--- src/rtl/prog_loader.sv ---
// prog_loader: checks opcodes from field-level requests, encodes legal ones
// into 32-bit words and writes them from address 0; holds cpu_rst while loading.
//
// Ports:
//   clk, sys_rst        clock, async active-high reset
//   in_valid/in_ready   request handshake
//   in_oper..in_last    instruction fields and end-of-program flag
//   reload              pulse in RUN restarts loading
//   mem_we/addr/wdata   program-memory write port
//   cpu_rst             processor reset, high while loading
//   err_illegal         one-cycle pulse per rejected request
//   load_count          words written since the last load start
module prog_loader #(
    parameter int DEPTH = 16,
    parameter int AW    = 4
) (
    input  logic          clk,
    input  logic          sys_rst,
    input  logic          in_valid,
    output logic          in_ready,
    input  logic [4:0]    in_oper,
    input  logic [4:0]    in_rdst,
    input  logic [4:0]    in_rsrc1,
    input  logic          in_imm_mode,
    input  logic [4:0]    in_rsrc2,
    input  logic [15:0]   in_imm,
    input  logic          in_last,
    input  logic          reload,
    output logic          mem_we,
    output logic [AW-1:0] mem_addr,
    output logic [31:0]   mem_wdata,
    output logic          cpu_rst,
    output logic          err_illegal,
    output logic [AW:0]   load_count
);

    localparam logic [1:0] S_LOAD  = 2'd0;
    localparam logic [1:0] S_WRITE = 2'd1;
    localparam logic [1:0] S_RUN   = 2'd2;

    localparam logic [AW:0] LAST_IDX = (AW+1)'(DEPTH - 1);

    logic [1:0]  state;
    logic        last_q;
    logic        mem_op;
    logic        legal;
    logic [31:0] enc;

    // Memory-access opcodes always carry an address in the immediate field.
    assign mem_op = (in_oper == 5'd13) || (in_oper == 5'd14) ||
                    (in_oper == 5'd15) || (in_oper == 5'd17);
    assign legal  = (in_oper <= 5'd11) || mem_op;

    assign enc = (mem_op || in_imm_mode)
               ? {in_oper, in_rdst, in_rsrc1, 1'b1, in_imm}
               : {in_oper, in_rdst, in_rsrc1, 1'b0, in_rsrc2, 11'd0};

    // Decoded straight from state so sys_rst clears them without an edge.
    assign in_ready = (state == S_LOAD);
    assign mem_we   = (state == S_WRITE);
    assign cpu_rst  = (state != S_RUN);

    always_ff @(posedge clk or posedge sys_rst) begin
        if (sys_rst) begin
            state       <= S_LOAD;
            last_q      <= 1'b0;
            mem_addr    <= '0;
            mem_wdata   <= '0;
            err_illegal <= 1'b0;
            load_count  <= '0;
        end else begin
            err_illegal <= 1'b0;
            case (state)
                S_LOAD: begin
                    if (in_valid) begin
                        if (legal) begin
                            mem_wdata <= enc;
                            last_q    <= in_last;
                            state     <= S_WRITE;
                        end else begin
                            err_illegal <= 1'b1;
                            if (in_last) begin
                                state <= S_RUN;
                            end
                        end
                    end
                end
                S_WRITE: begin
                    mem_addr   <= mem_addr + 1'b1;
                    load_count <= load_count + 1'b1;
                    if (last_q || (load_count == LAST_IDX)) begin
                        state <= S_RUN;
                    end else begin
                        state <= S_LOAD;
                    end
                end
                S_RUN: begin
                    if (reload) begin
                        state      <= S_LOAD;
                        mem_addr   <= '0;
                        load_count <= '0;
                    end
                end
                default: state <= S_LOAD;
            endcase
        end
    end

endmodule

--- config.mk ---
export PLATFORM = asap7
export DESIGN_NAME = prog_loader
export DESIGN_NICKNAME = d
export VERILOG_FILES = /design/src/rtl/prog_loader.sv
export SDC_FILE = /design/constraint.sdc
export NUM_CORES = 1
export LEC_CHECK = 0
export ABC_AREA = 1
export BUFFER_PORTS_ARGS = -buffer_cell BUFx2_ASAP7_75t_R
export CORE_MARGIN = 1
export CORE_UTILIZATION = 40
export CORNER = TC
export DETAILED_ROUTE_END_ITERATION = 12
export PLACE_DENSITY_LB_ADDON = 0.12
export SYNTH_ARGS = -nofsm -noshare
export SYNTH_HDL_FRONTEND = slang
export SYNTH_SLANG_ARGS = --single-unit
--- constraint.sdc ---
# times in ps, capacitances in fF
create_clock -name clk -period 310 [get_ports clk]
set_input_delay 31 -clock clk [delete_from_list [all_inputs] [get_ports clk]]
set_output_delay 31 -clock clk [all_outputs]
set_load 1 [all_outputs]
==> flow_summary.ini, run 1 <==
[timing]
fin_crit_sh = 0.861
rsz0062_at_grt = no
drv_slew = 0
fin_skew_ps = 6.07
setup_viol = 0
period_needed_ps = 267
worst_pin_slew_ps = 205
hold_violations = 0
slew_headroom = 0.359
tns_ps = 0
max_freq_mhz = 3750

[cells_and_area]
nFillCells = 520
diodes = 0
drive_above_1_share = 0.422
fin_util = 0.559
final_area_um2 = 50.7
layout_common_cells = 133 x BUFx2, 65 x INVx1, 45 x DFFASRHQNx1, 45 x TIEHIx1, 30 x AOI21x1
final_common_cell = BUFx2
area_delta_synth_final_pct = 35.8
nets = 484

[grt]
grt_max_degree = 46
grt_pass1_vias = 2800
grt_pass1_wl_um = 1190
overflow = 0
track_usage = 0.0664

[drt]
viasPerCell = 5.17
wl_um = 696
m4_length_um = 55
first_pass_iters = 2
m2_length_um = 253
route.m3.wl_um = 343
drtIter0Drc = 58
drt_drc_violations_left = 0
drt-wirelength-per-cell_um = 1.36
dr_total_vias = 2654
ant_nets = 0

[setup_path]
crit_buf_inv = 2
worst-setup-path-type = reg2out
worst_ep_arrival_time_ps = 236
critPathRequiredTime_ps = 279
cp-end-kind = primary output
critical_path.max_fanout = 8
cpPeakStageDelay_ps = 87
r2r-start = state[1]
critPathSlowestCell = DFFASRHQNx1
path_cells = INVx1 > NOR2x1 > BUFx2
cp_top_family = flip-flops
start_kind = flip-flop
startpoint = state[1]

[logic_synthesis]
synth.area.top_cells = DFFASRHQNx1 46%, AOI21x1 9.4%, INVx1 7.7%
ys_ff_latch = 45
syn_area_um2 = 37.4
yosysSeqAreaShare = 0.456
yosysWarnings = 1
synth_flop_cell = DFFASRHQNx1
async_flop_share = 1.00
yosysTopAreaCell = DFFASRHQNx1
syn_inst = 265
ys_types = 20
yosysTopAreaCellShare = 0.456
avgSynthCellArea_um2 = 0.141

[pwr]
leakage_nw = 33.8
power.density_nw_per_um2 = 15500
vdd_drop_max_v = 0.00361

[placed_design]
portBuffers = 86
dp_hpwl_um = 552
gp_congestion = 0.527
place_area_um2 = 47.0

[run_status]
status = complete, no violations

[min_path]
hold_start = in_imm[11]
hold_class = in2reg

[die]
die-height_um = 11.7
core-area_um2 = 90.8
start_util = 0.411
die_area_um2 = 136
die_x_um = 11.7
num_rows = 35
io_pins = 87

[cts]
cts_sinks = 45
cts_tree = done
clockBufferDepth = 2
clkTransAtPathRegs_ps = 43
clock-root-buffer = BUFx2
cts_resized = 0
post_cts.repair.setup_buffers = 0
numCtsBuffers = 5
holdBufCountCts = 35
cts_max_level = 2
insertion_delay_ps = 56

[flow_run]
maxCapViolCount = 0
[kinds of logic after synthesis]
| kind of cell | count (synthesis) | synth area share |
|---|---|---|
| DFF | 45 | 0.456 |
| and+or+nand+nor | 75 | 0.227 |
| buffers and inverters | 76 | 0.112 |
| AOI/OAI and AO/OA | 68 | 0.203 |
| other | 1 | 0.00117 |
[area by class of cell]
class / instances / area [um2] / share of cell area
Sequential cell: 45 / 17.1 / 0.336
Timing Repair Buffer: 132 / 9.74 / 0.192
Tap cell: 70 / 2.04 / 0.0402
Tie cell: 45 / 1.97 / 0.0388
Clock buffer: 6 / 0.569 / 0.0112
Clock inverter: 2 / 0.146 / 0.00287
Multi-Input combinational cell: 143 / 16.1 / 0.317
Inverter: 70 / 3.13 / 0.0618
[power breakdown]
group / switching, mW / internal [mW] / leakage [nW]
Sequential: 0.0398 / 0.262 / 7.65
Clock: 0.0562 / 0.0327 / 0.801
Combinational: 0.224 / 0.171 / 25.3
[metal layers]
layer | part of all wire | up-vias | global-route usage
M3 | 0.49 | 114 | 0.137
M6 | 0 | 0 | 0
M7 | 0 | - | 0
M2 | 0.36 | 1386 | 0.133
M5 | 0.062 | 0 | 0.0266
M4 | 0.079 | 50 | 0.0275
M1 | - | 1104 | -
[cell usage after synthesis (all sizes together) (3+ instances only)]
| library cell | n |
|---|---|
| INV | 70 |
| DFFASRHQN | 45 |
| NAND2 | 38 |
| AOI21 | 30 |
| NOR2 | 25 |
| OAI21 | 23 |
| AO21 | 9 |
| BUF | 6 |
| OA21 | 6 |
| AND3 | 5 |
| AND2 | 3 |
| OR3 | 3 |
[registers in the layout (all words and copies together), names as in the netlist]
register	cells
mem_addr	4
load_count	5
mem_wdata	32
err_illegal	1
state	2
last_q	1
[worst reg2reg max path: cells and delay by family, from the launching register on]
family	cells	stage delay, ps
simple gates	3	90
flops	1	87
buf+inv	1	51
compound gates	1	15
[metrics by stage]
| step | cells | hold WS, ps | power [mW] | worst slack (ps) |
|---|---|---|---|---|
| after detailed placement | 463 | 53.3 | 0.703 | 54.6 |
| after global routing | 513 | 0.0395 | 0.826 | 29.5 |
| after global placement | 463 | 52.9 | 0.699 | 57.2 |
| after CTS | 506 | 0.0136 | 0.796 | 40.3 |
| after floorplan | 309 | 34.0 | 0.593 | 57.0 |
| final | 513 | 2.19 | 0.787 | 43.2 |
[worst paths after layout]
check                           slack, ps             to  depth (start not counted)
worst max-delay path                   43         mem_we                          3
worst min-delay path                    2  mem_wdata[11]                          5
worst max register to register         49  mem_wdata[14]                          5
worst min register to register         54  mem_wdata[17]                          1
max in group asynchronous             251   mem_wdata[3]                          2
min in group asynchronous              13  mem_wdata[22]                          2
(Power assumes the default switching activity.)
==> run 2: changes to the inputs <==
RECOVER_POWER = 100   (was default)
==> run 2 against run 1 <==
Sequential share of layout area rose by 0.62 points. Critical endpoint is now mem_wdata[3]. Register-to-register slack got worse by 16 ps. Cell area fell by 1.8%. Clock power barely moved. Via count rose by 0.60%. Combinational power fell by 5%. Non-clock buffer count did not move. Largest power group unchanged. Hold slack improved by 0.21 ps. The flow now finishes with violations (max-slew violations). Total power fell by 2.4%. Worst setup slack got worse by 10 ps.
==> flow_summary.ini, run 2 (same netlist as run 1, synthesis figures left out) <==
[cts]
cts_sinks = 45
clkTransAtPathRegs_ps = 43
clock-root-buffer = BUFx2
holdBufCountCts = 35
insertion_delay_ps = 56
clockBufferDepth = 2
cts_tree = done
post_cts.repair.setup_buffers = 0
cts_max_level = 2
cts_resized = 0
numCtsBuffers = 5

[drt]
dr_total_vias = 2670
wl_um = 700
drtIter0Drc = 61
viasPerCell = 5.20
first_pass_iters = 2
ant_nets = 0
drt_drc_violations_left = 0
drt-wirelength-per-cell_um = 1.36

[pwr]
leakage_nw = 32.8
vdd_drop_max_v = 0.00383
power.density_nw_per_um2 = 15400
power_mw = 0.768

[setup_path]
worst_ep_arrival_time_ps = 313
start_kind = flip-flop
critPathRequiredTime_ps = 346
reg2reg_to = mem_wdata[3]
rrSetupSlack_ps = 33
ff2ff_path_depth = 5
startpoint = state[1]
worst-setup-path-type = reg2reg
critical_path.max_fanout = 8
crit_end = mem_wdata[3]
r2r-start = state[1]
cp-end-kind = flip-flop

[die]
core-area_um2 = 90.8
start_util = 0.411
die-height_um = 11.7
io_pins = 87
die_x_um = 11.7
num_rows = 35
die_area_um2 = 136

[grt]
grt_pass1_wl_um = 1190
m3_usage = 0.137
grt_pass1_vias = 2800
track_usage = 0.0664
grt_busiest_layer = M3
overflow = 0
grt_max_degree = 46
use_m4 = 0.0275
m2_usage = 0.133

[timing]
max_freq_mhz = 3610
tns_ps = 0
setup_viol = 0
fin_skew_ps = 6.25
hold_ws_ps = 2.40
fin_crit_sh = 0.894
period_needed_ps = 277
drv_slew = 46
worst_pin_slew_ps = 388
hold_violations = 0
slew_headroom = -0.214
finalWorstSetupSlack_ps = 33.0
rsz0062_at_grt = no

[placed_design]
gp_congestion = 0.527
portBuffers = 86
dp_slack_ps = 54.6
dp_hpwl_um = 552

[run_status]
violations = max-slew violations
status = finished, violations left

[cells_and_area]
area_delta_synth_final_pct = 33.3
diodes = 0
final_common_cell = BUFx2
nets = 484
largest_registers = mem_wdata: 32 flops, load_count: 5 flops, mem_addr: 4 flops
largest-register = mem_wdata
drive_above_1_share = 0.386
layout_common_cells = 135 x BUFx2, 66 x INVx1, 45 x DFFASRHQNx1, 45 x TIEHIx1, 30 x AOI21x1
fin_util = 0.548
largest_register_ffs = 32

[min_path]
hold_class = in2reg

[flow_run]
maxCapViolCount = 0
==> run 2: routing by layer <==
layer / wire length [um] / up-vias
M2: 255 / 1400
M7: 0 / -
M1: - / 1104
M6: 0 / 0
M5: 43 / 0
M3: 345 / 116
M4: 55 / 50
==> run 2: power breakdown <==
part / internal, mW / leakage (nW) / total [mW] / switching, mW
logic: 0.164 / 24.3 / 0.377 / 0.213
clock network: 0.0327 / 0.801 / 0.0889 / 0.0562
registers: 0.262 / 7.65 / 0.302 / 0.0397
total: 0.459 / 32.8 / 0.768 / 0.309
==> run 2: how the worst min path moves through the flow <==
stage,start,to,slack (ps),depth (start not counted)
4_1_cts,in_imm[11],mem_wdata[11],0.01,5
6_report,in_imm[3],mem_wdata[3],2,4
2_1_floorplan,in_oper[4],mem_wdata[31],34,2
3_3_place_gp,in_imm[1],mem_wdata[1],53,3
3_5_place_dp,in_imm[5],mem_wdata[5],53,3
5_1_grt,in_rsrc1[2],mem_wdata[19],0.07,4
==> run 2: worst max-delay path, cell delays in order, from the launching register on <==
cell	delay, ps
DFFASRHQNx1	85
AND3x1	43
BUFx2	40
AND2x2	32
NAND2x1	34
OAI21x1	21
==> run 2: layout make-up <==
| class | instances | area [um2] |
|---|---|---|
| timing repair buffer | 132 | 9.71 |
| tie | 45 | 1.97 |
| clock inverter | 2 | 0.146 |
| inverter | 70 | 3.12 |
| tap | 70 | 2.04 |
| fill | 530 | 41.0 |
| multi-input combinational | 143 | 15.2 |
| sequential | 45 | 17.1 |
| clock buffer | 6 | 0.569 |
==> run 2: through the flow <==
| stage | instance area, um2 | std cells |
|---|---|---|
| 5_1_grt | 49.8 | 513 |
| 3_5_place_dp | 47.0 | 463 |
| 4_1_cts | 50.2 | 506 |
| 2_1_floorplan | 39.3 | 309 |
| 3_3_place_gp | 47.0 | 463 |
| 6_report | 49.8 | 513 |
==> run 3: changes to the inputs <==
CELL_PAD_IN_SITES_DETAIL_PLACEMENT = 1   (was default)
CELL_PAD_IN_SITES_GLOBAL_PLACEMENT = 1   (was default)
==> run 3 against run 2 <==
Cell area is 0.88% higher. Global-route usage increased by 0.55 points. Worst setup slack better by 4.0 ps. Largest power group unchanged. Register-to-register slack improved by 4 ps. Flip-flop and latch count did not move. The run still ends with max-slew violations unresolved. Cell count up 0.58%. Total power grew 3.8%. Critical endpoint is now mem_wdata[2]. Largest cell class unchanged. Highest routed layer unchanged.
==> flow_summary.ini, run 3 (same netlist as run 1, synthesis figures left out) <==
[run_status]
status = finished, violations left
violations = max-slew violations

[setup_path]
startpoint = state[1]
r2r-start = state[1]
worst-setup-path-type = reg2reg
rrSetupSlack_ps = 37
start_kind = flip-flop
crit_end = mem_wdata[2]
worst_ep_arrival_time_ps = 309
critPathRequiredTime_ps = 346
ff2ff_path_depth = 5
reg2reg_to = mem_wdata[2]
critical_path.max_fanout = 8
cp-end-kind = flip-flop

[cells_and_area]
layout_common_cells = 137 x BUFx2, 66 x INVx1, 45 x DFFASRHQNx1, 45 x TIEHIx1, 30 x AOI21x1
diodes = 0
largest_registers = mem_wdata: 32 flops, load_count: 5 flops, mem_addr: 4 flops
final_common_cell = BUFx2
nFillCells = 721
largest-register = mem_wdata
nets = 487
final_area_um2 = 50.3
fin_util = 0.553
area_delta_synth_final_pct = 34.5
largest_register_ffs = 32
drive_above_1_share = 0.386

[drt]
ant_nets = 0
wl_um = 744
drt-wirelength-per-cell_um = 1.44
first_pass_iters = 4
drtIter0Drc = 40
dr_total_vias = 2760
drt_drc_violations_left = 0
viasPerCell = 5.35

[placed_design]
dp_hpwl_um = 583
place_area_um2 = 47.2
portBuffers = 86
gp_congestion = 0.511

[grt]
grt_pass1_vias = 2893
track_usage = 0.0718
overflow = 0
grt_pass1_wl_um = 1270
grt_max_degree = 46

[timing]
slew_headroom = -0.198
rsz0062_at_grt = no
tns_ps = 0
setup_viol = 0
period_needed_ps = 273
worst_pin_slew_ps = 383
drv_slew = 46
fin_skew_ps = 4.84
max_freq_mhz = 3660
hold_violations = 0
fin_crit_sh = 0.881

[die]
start_util = 0.411
die_area_um2 = 136
num_rows = 35
die-height_um = 11.7
core-area_um2 = 90.8
io_pins = 87
die_x_um = 11.7

[pwr]
vdd_drop_max_v = 0.00367
leakage_nw = 33.6
power.density_nw_per_um2 = 15900
power_mw = 0.797

[min_path]
hold_class = in2reg
hold_start = reload
holdPathStages = 4

[cts]
cts_tree = done
cts_resized = 0
post_cts.repair.setup_buffers = 0
cts_sinks = 45
clock-root-buffer = BUFx2
cts_max_level = 2
clkTransAtPathRegs_ps = 38
clockBufferDepth = 2
insertion_delay_ps = 55
numCtsBuffers = 5

[flow_run]
maxCapViolCount = 0
[run 3: cell count changes in the layout (fill, tap and decap cells not counted), sizes merged]
cell and change:
BUF +5, INV -2
[run 3: worst min path at each step]
stage | end
floorplan | mem_wdata[31]
global placement | mem_wdata[1]
detailed placement | mem_wdata[0]
CTS | mem_wdata[13]
global route | state[1]
finish | state[1]
[run 3: metrics by stage]
stage                     std cells  setup WS (ps)  hold slack (ps)
after detailed placement        464           58.1             53.4
after floorplan                 309           57.0             34.0
after global routing            516           26.6           0.0784
final                           516           37.0             2.29
after CTS                       504           40.0            0.589
after global placement          464           59.3             53.0
[run 3: report_power, final]
group	leakage, nW	switching, mW	internal (mW)
clock network	1.13	0.0546	0.0515
registers	7.65	0.0411	0.263
logic	24.8	0.218	0.170
[run 3: layer usage]
layer	wire length (um)	track usage	part of all wire
M2	271	0.139	0.36
M3	371	0.151	0.50
M4	55	0.0304	0.074
M5	45	0.0306	0.060
M6	0	0	0
M7	0	0	0
[run 3: area by class of cell]
type	count	area, um2	area share
tap	70	2.04	0.0406
sequential	45	17.1	0.339
timing repair buffer	135	10.1	0.200
tie	45	1.97	0.0392
inverter	70	3.12	0.0621
clock buffer	8	0.919	0.0183
multi-input combinational	143	15.1	0.300
[run 3: critical path, stage by stage (launching register included)]
cell	delay, ps
DFFASRHQNx1	86
AND3x1	43
BUFx2	39
AND2x2	31
NAND2x1	33
OAI21x1	20
[run 3: what timing repair did]
action                                 in CTS  in global routing
hold buffers                               32                 12
setup endpoints to repair                   0                  0
endpoints found under the hold margin      32                 12
